==> src/rtl/instr_mem_loader_pkg.sv <==
// Shared definitions for the instruction memory write side: bus widths,
// the reset PC the fetcher starts from, and the loader state encodings.
package instr_mem_loader_pkg;

   localparam logic ON  = 1'b1;
   localparam logic OFF = 1'b0;

   localparam int INSTR_W      = 32;
   localparam int INSTR_ADDR_W = 32;

   localparam logic [INSTR_ADDR_W-1:0] RESET_PC = 32'h3000_0000;

   typedef enum logic [1:0] {
      ST_IDLE  = 2'd0,
      ST_RECV  = 2'd1,
      ST_WRITE = 2'd2,
      ST_DONE  = 2'd3
   } load_state_e;

endpackage

==> src/rtl/instr_mem_loader_packer.sv <==
// Little-endian byte-to-word assembler: byte k of each group of four lands
// in bits [8k+7:8k]; word_valid flags the byte that completes a word.
module instr_byte_packer
   import instr_mem_loader_pkg::*;
(
   input  logic               clk,
   input  logic               rst,
   input  logic               clr,
   input  logic               take,
   input  logic [7:0]         byte_data,
   output logic [INSTR_W-1:0] word_next,
   output logic               word_valid
);

   logic [1:0]         cnt_q, cnt_d;
   logic [INSTR_W-1:0] word_q, word_d;

   always_comb begin
      word_next = word_q;
      case (cnt_q)
         2'd0:    word_next[7:0]   = byte_data;
         2'd1:    word_next[15:8]  = byte_data;
         2'd2:    word_next[23:16] = byte_data;
         default: word_next[31:24] = byte_data;
      endcase
      word_valid = take && (cnt_q == 2'd3);

      cnt_d  = cnt_q;
      word_d = word_q;
      if (clr) begin
         cnt_d  = 2'd0;
         word_d = '0;
      end else if (take) begin
         cnt_d  = cnt_q + 2'd1;
         word_d = word_next;
      end
   end

   always_ff @(posedge clk or posedge rst) begin
      if (rst) begin
         cnt_q  <= 2'd0;
         word_q <= '0;
      end else begin
         cnt_q  <= cnt_d;
         word_q <= word_d;
      end
   end

endmodule

==> src/rtl/instr_mem_loader.sv <==
// Streams bytes into instruction memory as 32-bit words starting at the reset
// PC, and keeps the CPU fetcher held in reset until a complete load lands.
module instr_mem_loader
   import instr_mem_loader_pkg::*;
#(
   parameter logic [INSTR_ADDR_W-1:0] BASE_ADDR     = RESET_PC,
   parameter int                      MEM_WORDS     = 131072,
   parameter int                      LEN_W         = 18,
   parameter bit                      HOLD_AT_RESET = 1'b1
) (
   input  logic                    clk,
   input  logic                    rst,
   input  logic                    load_start,
   input  logic [LEN_W-1:0]        load_len,
   input  logic                    load_abort,
   input  logic                    byte_valid,
   input  logic [7:0]              byte_data,
   output logic                    byte_ready,
   output logic                    we,
   output logic [INSTR_ADDR_W-1:0] waddr,
   output logic [INSTR_W-1:0]      wdata,
   output logic                    busy,
   output logic                    done,
   output logic                    err,
   output logic [INSTR_W-1:0]      checksum,
   output logic                    cpu_hold
);

   localparam logic [LEN_W:0] MAX_LEN = (LEN_W+1)'(MEM_WORDS);

   load_state_e             state_q, state_d;
   logic [LEN_W-1:0]        len_q, len_d;
   logic [LEN_W-1:0]        word_cnt_q, word_cnt_d;
   logic                    byte_ready_q, byte_ready_d;
   logic                    we_q, we_d;
   logic [INSTR_ADDR_W-1:0] waddr_q, waddr_d;
   logic [INSTR_W-1:0]      wdata_q, wdata_d;
   logic                    busy_q, busy_d;
   logic                    done_q, done_d;
   logic                    err_q, err_d;
   logic [INSTR_W-1:0]      checksum_q, checksum_d;
   logic                    cpu_hold_q, cpu_hold_d;

   logic                    take;
   logic                    pack_clr;
   logic [INSTR_W-1:0]      word_next;
   logic                    word_valid;

   // Abort wins over a simultaneous byte handshake, so that byte is dropped.
   assign take     = byte_valid && byte_ready_q && (state_q == ST_RECV) && !load_abort;
   assign pack_clr = ((state_q == ST_IDLE || state_q == ST_DONE) && load_start)
                     || ((state_q == ST_RECV || state_q == ST_WRITE) && load_abort);

   instr_byte_packer u_packer (
      .clk        (clk),
      .rst        (rst),
      .clr        (pack_clr),
      .take       (take),
      .byte_data  (byte_data),
      .word_next  (word_next),
      .word_valid (word_valid)
   );

   always_comb begin
      state_d      = state_q;
      len_d        = len_q;
      word_cnt_d   = word_cnt_q;
      byte_ready_d = byte_ready_q;
      we_d         = OFF;
      waddr_d      = waddr_q;
      wdata_d      = wdata_q;
      busy_d       = busy_q;
      done_d       = done_q;
      err_d        = err_q;
      checksum_d   = checksum_q;
      cpu_hold_d   = cpu_hold_q;

      case (state_q)
         ST_IDLE, ST_DONE: begin
            if (load_start) begin
               len_d      = load_len;
               word_cnt_d = '0;
               waddr_d    = BASE_ADDR;
               done_d     = OFF;
               err_d      = OFF;
               checksum_d = '0;
               cpu_hold_d = ON;
               busy_d     = ON;
               if (load_len == '0) begin
                  // An empty program is a complete one: release the CPU.
                  state_d    = ST_DONE;
                  done_d     = ON;
                  busy_d     = OFF;
                  cpu_hold_d = OFF;
               end else if ({1'b0, load_len} > MAX_LEN) begin
                  state_d = ST_DONE;
                  err_d   = ON;
                  busy_d  = OFF;
               end else begin
                  state_d      = ST_RECV;
                  byte_ready_d = ON;
               end
            end
         end

         ST_RECV: begin
            if (load_abort) begin
               state_d      = ST_DONE;
               byte_ready_d = OFF;
               err_d        = ON;
               busy_d       = OFF;
            end else if (word_valid) begin
               state_d      = ST_WRITE;
               byte_ready_d = OFF;
               we_d         = ON;
               wdata_d      = word_next;
            end
         end

         ST_WRITE: begin
            // The write on the bus this cycle lands regardless of an abort.
            checksum_d = checksum_q + wdata_q;
            if (load_abort) begin
               state_d = ST_DONE;
               err_d   = ON;
               busy_d  = OFF;
            end else begin
               waddr_d    = waddr_q + 32'd4;
               word_cnt_d = word_cnt_q + LEN_W'(1);
               if ((word_cnt_q + LEN_W'(1)) == len_q) begin
                  state_d    = ST_DONE;
                  done_d     = ON;
                  busy_d     = OFF;
                  cpu_hold_d = OFF;
               end else begin
                  state_d      = ST_RECV;
                  byte_ready_d = ON;
               end
            end
         end

         default: state_d = ST_IDLE;
      endcase
   end

   always_ff @(posedge clk or posedge rst) begin
      if (rst) begin
         state_q      <= ST_IDLE;
         len_q        <= '0;
         word_cnt_q   <= '0;
         byte_ready_q <= OFF;
         we_q         <= OFF;
         waddr_q      <= BASE_ADDR;
         wdata_q      <= '0;
         busy_q       <= OFF;
         done_q       <= OFF;
         err_q        <= OFF;
         checksum_q   <= '0;
         cpu_hold_q   <= HOLD_AT_RESET;
      end else begin
         state_q      <= state_d;
         len_q        <= len_d;
         word_cnt_q   <= word_cnt_d;
         byte_ready_q <= byte_ready_d;
         we_q         <= we_d;
         waddr_q      <= waddr_d;
         wdata_q      <= wdata_d;
         busy_q       <= busy_d;
         done_q       <= done_d;
         err_q        <= err_d;
         checksum_q   <= checksum_d;
         cpu_hold_q   <= cpu_hold_d;
      end
   end

   assign byte_ready = byte_ready_q;
   assign we         = we_q;
   assign waddr      = waddr_q;
   assign wdata      = wdata_q;
   assign busy       = busy_q;
   assign done       = done_q;
   assign err        = err_q;
   assign checksum   = checksum_q;
   assign cpu_hold   = cpu_hold_q;

endmodule

==> config.mk <==
export PLATFORM = ihp-sg13g2
export DESIGN_NAME = instr_mem_loader
export DESIGN_NICKNAME = d
export VERILOG_FILES = /design/src/rtl/instr_mem_loader_pkg.sv /design/src/rtl/instr_mem_loader_packer.sv /design/src/rtl/instr_mem_loader.sv
export SDC_FILE = /design/constraint.sdc
export NUM_CORES = 1
export LEC_CHECK = 0
export BUFFER_PORTS_ARGS = -buffer_cell sg13g2_buf_2
export CAP_MARGIN = 25
export CORE_MARGIN = 24
export CORE_UTILIZATION = 40
export CTS_CLUSTER_DIAMETER = 50
export CTS_CLUSTER_SIZE = 7
export DETAILED_ROUTE_END_ITERATION = 6
export PLACE_DENSITY = 0.65
export SYNTH_ARGS = -nofsm -noshare
export SYNTH_HDL_FRONTEND = slang
export SYNTH_SLANG_ARGS = --single-unit
export TNS_END_PERCENT = 5
==> constraint.sdc <==
create_clock -name clk -period 3.9 [get_ports clk]
set_clock_uncertainty 0.2 [all_clocks]
set_input_delay 0.195 -clock clk [delete_from_list [all_inputs] [get_ports clk]]
set_output_delay 0.195 -clock clk [all_outputs]
set_load 0.005 [all_outputs]
**Yosys cells after proc, flatten, opt, wreduce, memory -nomap -nowiden**

Cells that the tools add are included.

- Shift operators: 0
- Multipliers: 0
- Add/subtract/negate cells: 4
- Reduce and logical (&&, ||, !) cells: 27
- Equality and inequality tests: 17
- Bitwise operators: 1
- Mux-type cells: 56
- Div/mod/pow operators: 0
- $lt $le $gt $ge: 1

Operators with widths:

| operator | count |
|---|---|
| 2-to-1 mux 32 bit | 5 |
| one-hot mux 32 bit (2 select lines) | 2 |
| 2-to-1 mux 18 bit | 2 |
| one-hot mux 18 bit (2 select lines) | 1 |
| adder 32 x 3 -> 32 bit, second input constant | 1 |
| adder 32 bit | 1 |
| 2-to-1 mux 8 bit | 4 |
| 2-to-1 mux 1 bit | 27 |
| adder 18 x 1 -> 18 bit, second input constant | 1 |
| equality test 18 bit | 1 |
| > comparator 18 bit, second input constant | 1 |
| zero test 18 bit | 1 |
| 2-to-1 mux 2 bit | 9 |
| inequality test 2 bit, second input constant | 6 |
| AND reduction 3 bit | 3 |
| equality test 2 bit, second input constant | 4 |
| AND reduction 2 bit | 4 |
| logical AND 1 bit | 6 |
| inequality test 3 x 2 -> 1 bit, second input constant | 2 |
| one-hot mux 1 bit (2 select lines) | 3 |
| one-hot mux 1 bit (3 select lines) | 2 |
| one-hot mux 2 bit (3 select lines) | 1 |
| AND reduction 6 bit | 1 |
| equality test 2 x 1 -> 1 bit, second input constant | 2 |
| other kinds (10) | 16 |

- Memory bits (read-only): 0
- Memories: 0
- Input bits: 31
- Bits in writable memories: 0
- Flip-flop bits (word level): 174
- Output and inout bits: 102
- Bits in latches: 0

**Depth between registers and ports, before layout**

Gate-level depths: netlist of the first run.

- Depth in word-level cells: 7
- Gate-level depth with buffers: 19

**By module**

From an unflattened synthesis of the first run, not the netlist that was laid out.

- Cells, all modules: 1138
- Area, all modules: 18424.8 um^2

By module, submodules not included:

| module | times used | area an instance (um^2) | cells each | seq. area each (um^2) |
|---|---|---|---|---|
| instr_mem_loader | 1 | 14941.1 | 964 | 6760.5 |
| instr_byte_packer | 1 | 3483.6 | 174 | 1665.6 |

**Least setup slack after synthesis of the first run**

Ideal clock, no wire load.

- Path kind: register -> register
- Start point: register word_cnt_q[1]
- End point: register busy_q, in the netlist busy
- Setup slack: 1.495 ns
- Library setup time: 0.119 ns
- Period minus slack after synthesis: 2.405 ns
- Arrival: 2.086 ns
- Cell stages (with the launch flop): 19
- Path through: dfrbpq_1 buf_16 and4_1 buf_8 and3_2 buf_8 and3_2 and3_1 buf_8 nand3_1 buf_4 nor2_2 and2_2 buf_8 and3_1 buf_8 a21o_2 nand3_1 a21o_1

- Word-level cells in the longest chain between the ends: 4

RTL lines:

| element | line | RTL |
|---|---|---|
| start: declaration | instr_mem_loader.sv:33 | `logic [LEN_W-1:0] word_cnt_q, word_cnt_d;` |
| start signal: assignment | instr_mem_loader.sv:163 | `word_cnt_q <= word_cnt_d;` |
| adder 18 x 1 -> 18 bit | instr_mem_loader.sv:130 | `if ((word_cnt_q + LEN_W'(1)) == len_q) begin` |
| equality test 18 bit | instr_mem_loader.sv:130 |  |
| inequality test 3 x 2 -> 1 bit (no source line) | n/a |  |
| AND reduction 3 bit (no source line) | n/a |  |
| end signal: assignment | instr_mem_loader.sv:168 | `busy_q <= busy_d;` |
| end: declaration | instr_mem_loader.sv:38 | `logic busy_q, busy_d;` |

No other way between the ends.
A chain may end at the register's enable or synchronous reset.

**Final worst setup path of the first run**

- Start point: register word_cnt_q[2]
- End point: register state_q[1]

- Word-level cells in the longest chain between the ends: 5

RTL lines:

| element | line | RTL |
|---|---|---|
| adder 18 x 1 -> 18 bit | instr_mem_loader.sv:130 |  |
| equality test 18 bit | instr_mem_loader.sv:130 |  |
| 2-to-1 mux 2 bit | instr_mem_loader.sv:130 |  |
| 2-to-1 mux 2 bit | instr_mem_loader.sv:123 | `if (load_abort) begin` |
| one-hot mux 2 bit (3 select lines) | instr_mem_loader.sv:78 | `case (state_q)` |
| end signal: assignment | instr_mem_loader.sv:161 | `state_q <= state_d;` |
| end: declaration | instr_mem_loader.sv:31 | `load_state_e state_q, state_d;` |

No other way between the ends.

==> results of run 1 <==
==> Yosys cell counts <==
cell        n  area share
and4_1      5      0.0041
nand2b_1   10      0.0052
nor3_2      1     0.00093
nor4_1     12      0.0075
and3_1     14       0.010
nor2b_1    14      0.0073
and2_1     20       0.010
tielo       1     0.00041
buf_16      1      0.0026
buf_2       8      0.0041
a21oi_1    99       0.051
xor2_1     23       0.019
and3_2      2      0.0015
and2_2      1     0.00062
o21ai_1   148       0.077
mux2_1     40       0.041
dfrbpq_1  164        0.46
nand2_1   144       0.060
nor2_2      2      0.0012
nor2_1     66       0.027
buf_4       2      0.0017
nand4_1     9      0.0056
buf_1      81       0.034
or2_1      18      0.0093
a21o_2      1     0.00083
nand3b_1    4      0.0029
a221oi_1   15       0.012
nand3_1    46       0.024
a22oi_1    13      0.0081
or4_1       1     0.00083
a21o_1     24       0.017
xnor2_1    40       0.033
buf_8      11       0.015
inv_1      48       0.015
nor3_1     32       0.017
or3_1      17       0.012
inv_2       1     0.00041
==> report_power, final <==
| group | internal, µW | switching [µW] | total, µW |
|---|---|---|---|
| Sequential | 2450 | 86.2 | 2540 |
| Combinational | 242 | 277 | 519 |
| Clock | 1220 | 561 | 1780 |
==> worst min path at each step <==
stage,end,slack [ns],depth (start not counted)
6_report,we,0.01,2
5_1_grt,we,0.02,2
4_1_cts,we,0.008,2
3_5_place_dp,wdata[23],0.08,2
3_3_place_gp,wdata[7],0.07,2
2_1_floorplan,wdata[15],0.06,2
==> sequential cells by signal (all words and copies together), names as in the netlist <==
name	count
checksum	32
wdata	32
waddr	30
u_packer.word_q	24
len_q	18
word_cnt_q	18
state_q	2
u_packer.cnt_q	2
busy	1
byte_ready	1
cpu_hold	1
done	1
err	1
we	1
==> per-layer routing <==
layer	part of all wire	up-vias	GRT usage
Metal1	-	4393	-
Metal2	0.55	3866	0.189
Metal3	0.43	119	0.115
Metal4	0.021	0	0.000858
Metal5	0	-	0
==> stage by stage <==
step / cell area [µm²] / worst slack, ns
final: 20300 / 1.23
after global placement: 18300 / 1.41
after global routing: 20300 / 1.06
after CTS: 20300 / 1.27
after floorplan: 17500 / 0.507
after detailed placement: 18300 / 1.30
==> worst register-to-register path, stage delays in order, from the launching register on <==
cell and delay, ns:
dfrbpq_1 0.25, and4_1 0.25, and3_2 0.22, and3_2 0.17, and3_1 0.19, nand3_1 0.27
nor2_2 0.11, and2_2 0.17, and3_1 0.21, a21o_2 0.15, nand3_1 0.20, o21ai_1 0.14
==> area by class of cell <==
cell class	instances	area share
clock buffer	49	0.0743
clock inverter	4	0.00108
inverter	49	0.0133
multi-input combinational	821	0.404
sequential	164	0.397
tie	2	0.000717
timing repair buffer	237	0.110
==> cell usage in the layout, fill, tap and decap left out, types with 4 or more instances in the layout <==
cell	count
a22oi_1	13
nand3_1	46
a221oi_1	15
nand2b_1	10
mux2_1	40
and3_1	14
buf_8	33
a21oi_1	99
xnor2_1	40
or3_1	17
o21ai_1	148
or2_1	18
nor4_1	12
xor2_1	23
inv_1	52
buf_16	16
nand2_1	144
dfrbpq_1	164
nor2_1	66
nor2b_1	14
dlygate4sd3_1	29
nand4_1	9
nand3b_1	4
and2_1	20
nor3_1	32
a21o_1	24
buf_2	131
and4_1	5
buf_1	77
==> cell families after synthesis <==
group / Yosys count / synth area share
xor+xnor: 63 / 0.0523
other cells: 1 / 0.000415
buf+inv: 152 / 0.0722
mux: 40 / 0.0415
flops: 164 / 0.459
compound gates: 300 / 0.167
simple gates: 418 / 0.207
==> repair_timing <==
| item | 4_1_cts | 5_1_grt |
|---|---|---|
| hold buffers | 29 | 0 |
| endpoints found under the hold margin | 55 | 0 |
| endpoints found under the setup margin | 0 | 0 |
==> results.txt, run 1 <==
----------------------------------------------------
[Logic synthesis]
  Average cell area after synthesis ... 15.4 µm²
  Number of storage elements in the synthesis netlist ... 164
  Post-synthesis cell area ... 0.0175 mm²
  Cells after synthesis ... 1138
  YS warnings ... 1
  Sequential element share of the synthesized area ... 0.459
  Distinct cell type count of the synthesized netlist ... 37

[Floorplan]
  Number of well-tap cells placed ... 0
  Initial standard-cell utilization of the core ... 0.410
  Die Height ... 257 µm
  Area of the die ... 0.0661 mm²
  Boundary Pins ... 133
  Placement Rows ... 54
  Area inside the core boundary ... 0.0426 mm²
  Die X ... 257 µm

[Power and ir drop]
  Power after layout ... 4840 µW
  Leakage power figure ... 1.52 µW
  Worst supply voltage drop on vdd ... 0.0170 V
  Cell area power density ... 239 mW/mm²

[Clocking]
  Quantity of gates resized following cts ... 0
  Clock tree from TritonCTS ... built
  Number of buffers on the longest clock path ... 3
  Clock tree root driver cell ... buf_8
  Number of levels in the clock H-tree ... 5
  Clock insertion delay at the later pin of the skew report ... 0.37 ns
  Number of setup buffers added after CTS ... 0
  Clock transition at the registers of the reported paths ... 0.03 ns
  Number of buffers inserted during clock tree synthesis ... 49
  Number of clock sinks ... 164

[Critical path]
  Sum of buffers and inverters on the critical path ... 0
  Crit Path Max Fanout ... 8
  Critical path destination ... state_q[1]
  Worst Path Class, Setup ... register to register
  CP Launch Point ... word_cnt_q[2]
  CP Capture Type ... register
  Worst Reg2Reg Path Length in Cells ... 11
  Cells traversed along the worst timing path ... and4_1, and3_2, and3_2, and3_1, nand3_1, nor2_2, and2_2, and3_1, a21o_2, nand3_1, o21ai_1
  Critical Path AT ... 2.70 ns
  Worst path slowest cell ... nand3_1
  Endpoint of the most critical register-to-register path ... state_q[1]
  Kind of start point of the critical path ... register
  Data required, critical path ... 3.92 ns
  Source of the worst register-to-register timing path ... word_cnt_q[2]
  R2r setup slk ... 1.23 ns
  Cell family contributing the most delay on the critical path ... simple AND/OR/NAND/NOR gates
  Worst stage delay on the critical path ... 0.27 ns
  WP depth ... 11

[Global route]
  Global-route wire length before repair ... 57700 µm
  Initial antenna violation count ... 0
  Remaining global-route overflow ... 0
  Maximum number of pins on one net before global-route repair ... 17
  Number of global-route vias before repair ... 8347
  Global routing usage summed across all routing layers ... 0.0743

[STA]
  Final min period ... 2.67 ns
  Headroom to the max-slew limit ... 0.764
  Measured slew at the worst slew-check pin ... 0.593 ns
  Smallest hold slack ... 0.0105 ns
  Maximum achievable frequency ... 374 MHz
  Final slew viol count ... 0
  Unrepaired setup endpoints after global routing ... false
  Post-Route Setup TNS ... 0 ns
  Share of the clock period used by the worst path ... 0.685
  Count of endpoints failing hold in the final timing report ... 0
  Setup violators final ... 0
  Number of max-fanout violations in the final report ... 1

[Detailed routing]
  Iteration count of the initial detailed-routing pass ... 5
  Final wirelength ... 37200 µm
  Number of nets with antenna violations after detailed routing ... 0
  Metal4 Wirelength ... 777 µm
  Per-cell via count in the routed design ... 6.32
  Post-route Metal2 wirelength ... 20300 µm
  Remaining DRCs ... 0
  Violation count after the first detailed-route iteration ... 478
  Total vias in the final route ... 8378
  Sum of Metal3 wire segment lengths after detailed routing ... 16100 µm
  Average wire per standard cell ... 28.1 µm

[Outcome]
  Run status ... finished, violations left
  Failing checks ... fanout limit

[Layout]
  Share of cells above drive strength 1 ... 0.142
  Area grow syn2layout ... 15.8%
  Number of non-filler instances in the completed layout ... 1326
  Diode insertion count for antenna repair ... 0
  Layout net count ... 1355
  End-of-flow core utilization ... 0.475
  Sequential cell area ... 0.00803 mm²
  Fill cells ... 2511
  Total area of multi-input combinational cells ... 0.00819 mm²

[Worst hold path]
  Type of the tightest min-delay check ... primary input to asynchronous set/reset pin

[Place]
  Count of input and output buffers ... 130
  Placed insts ... 1244
  HPWL after detailed placement ... 28500 µm
  Gpl congestion ... 0.547

[Flow run]
  Max_cap viols ... 0

----------------------------------------------------
Note: power is estimated with default switching activity, not from simulation.
==> run 2, diff against run 1 <==
==> constraint.sdc (replaced) <==
create_clock -name clk -period 2.6 [get_ports clk]
set_clock_uncertainty 0.2 [all_clocks]
set_input_delay 0.13 -clock clk [delete_from_list [all_inputs] [get_ports clk]]
set_output_delay 0.13 -clock clk [all_outputs]
set_load 0.005 [all_outputs]
==> results.txt, run 2 (synthesis gave the netlist of run 1 again) <==
----------------------------------------------------
[Place]
  Count of input and output buffers ... 130
  DP Worst Slack ... 0.112 ns
  Gpl congestion ... 0.548
  HPWL after detailed placement ... 29100 µm

[Critical path]
  CP Capture Type ... register
  Kind of start point of the critical path ... register
  Critical Path AT ... 2.47 ns
  Data required, critical path ... 2.65 ns
  Worst Path Class, Setup ... register to register
  Crit Path Max Fanout ... 8

[Floorplan]
  Area inside the core boundary ... 0.0426 mm²
  Die X ... 257 µm
  Die Height ... 257 µm
  Initial standard-cell utilization of the core ... 0.410
  Placement Rows ... 54
  Number of well-tap cells placed ... 0
  Boundary Pins ... 133
  Area of the die ... 0.0661 mm²

[STA]
  Final slew viol count ... 0
  Number of max-fanout violations in the final report ... 1
  Measured slew at the worst slew-check pin ... 0.499 ns
  Maximum achievable frequency ... 414 MHz
  Smallest hold slack ... 0.0825 ns
  Slack of the critical path ... 0.182 ns
  Share of the clock period used by the worst path ... 0.930
  Final min period ... 2.42 ns
  Post-Route Setup TNS ... 0 ns
  Unrepaired setup endpoints after global routing ... false
  Count of endpoints failing hold in the final timing report ... 0
  Headroom to the max-slew limit ... 0.801
  Setup violators final ... 0

[Layout]
  Fill cells ... 2514
  Area grow syn2layout ... 16.6%
  Layout net count ... 1370
  Diode insertion count for antenna repair ... 0
  Most frequent standard cell in the layout excluding fill and tap cells ... dfrbpq_1
  Share of cells above drive strength 1 ... 0.144
  Most used cells in the layout excluding fill and tap cells ... dfrbpq_1 (164), o21ai_1 (148), nand2_1 (144)

[Global route]
  Global-route wire length before repair ... 58200 µm
  Remaining global-route overflow ... 0
  Initial antenna violation count ... 0
  Number of global-route vias before repair ... 8403
  Global routing usage summed across all routing layers ... 0.0756
  Maximum number of pins on one net before global-route repair ... 17

[Power and ir drop]
  Cell area power density ... 356 mW/mm²
  Leakage power figure ... 1.51 µW
  Worst supply voltage drop on vdd ... 0.00480 V

[Detailed routing]
  Final wirelength ... 37700 µm
  Iteration count of the initial detailed-routing pass ... 5
  Average wire per standard cell ... 28.1 µm
  Violation count after the first detailed-route iteration ... 518
  Remaining DRCs ... 0
  Per-cell via count in the routed design ... 6.28
  Total vias in the final route ... 8422
  Number of nets with antenna violations after detailed routing ... 0

[Clocking]
  Number of buffers on the longest clock path ... 3
  Number of buffers inserted during clock tree synthesis ... 49
  Number of levels in the clock H-tree ... 5
  Clock tree root driver cell ... buf_8
  Clock insertion delay at the later pin of the skew report ... 0.37 ns
  Clock tree from TritonCTS ... built
  Number of clock sinks ... 164
  Clock transition at the registers of the reported paths ... 0.03 ns

[Outcome]
  Failing checks ... fanout limit
  Run status ... finished, violations left

[Worst hold path]
  Type of the tightest min-delay check ... register to register

[Flow run]
  Max_cap viols ... 0

----------------------------------------------------
-- run 2: changes by cell type in the layout (fill, tap and decap cells not counted) --
| cell | before | now |
|---|---|---|
| buf_1 | 77 | 88 |
| dlygate4sd3_1 | 29 | 31 |
| a21oi_1 | 99 | 98 |
| a21oi_2 | 0 | 1 |
| buf_2 | 131 | 132 |
| buf_4 | 0 | 1 |
| inv_1 | 52 | 51 |
| inv_2 | 1 | 2 |
| nor3_1 | 32 | 31 |
| nor3_2 | 1 | 2 |
-- run 2: area by class of cell --
class	instances	area, µm²	area share
clock inverters	4	21.8	0.00107
tie cells	2	14.5	0.000711
clock buffers	49	1500	0.0737
repair buffers	252	2360	0.116
flip-flops and latches	164	8030	0.394
inverters	49	270	0.0133
multi-input cells	821	8200	0.402
-- run 2: final timing paths --
kind	slack, ns	to	from	depth (start not counted)
hold / removal	0.08	wdata[23]	u_packer.word_q[23]	2
setup / recovery	0.18	busy	word_cnt_q[2]	12
max in group asynchronous	1.23	checksum[1]	rst	6
min in group asynchronous	0.37	word_cnt_q[7]	rst	4
hold reg to reg	0.08	wdata[23]	u_packer.word_q[23]	2
setup reg to reg	0.18	busy	word_cnt_q[2]	12
-- run 2: critical path, cell delays in order (launching register included) --
cell and delay, ns:
dfrbpq_1 0.25, and4_1 0.20, and3_2 0.21, and3_2 0.18, and3_1 0.18, nand3_1 0.11, buf_4 0.11, nor2_2 0.06
and2_2 0.15, and3_1 0.20, a21o_2 0.14, nand3_1 0.16, a21o_1 0.15
-- run 2: through the flow --
stage | total power [µW] | std cells | instance area (µm²) | util
finish | 7270 | 1341 | 20400 | 0.479
global route | 7530 | 1341 | 20400 | 0.479
CTS | 7310 | 1339 | 20400 | 0.478
detailed placement | 4600 | 1255 | 18300 | 0.430
global placement | 4590 | 1255 | 18300 | 0.430
floorplan | 4350 | 1139 | 17500 | -
-- run 2: what timing repair did --
item / CTS / global route
resized for setup: 0 / 2
hold buffers: 31 / 0
hold endpoints to repair: 66 / 0
setup buffers: 0 / 2
setup endpoints to repair: 0 / 9
-- run 2: routing by layer --
| layer | GRT usage | wire, µm |
|---|---|---|
| Metal2 | 0.194 | 20800 |
| Metal3 | 0.117 | 16100 |
| Metal4 | 0 | 785 |
| Metal5 | 0 | 0 |
-- run 2: report_power, final --
group / internal [µW] / switching [µW]
Combinational: 370 / 424
Clock: 1830 / 843
Sequential: 3680 / 125
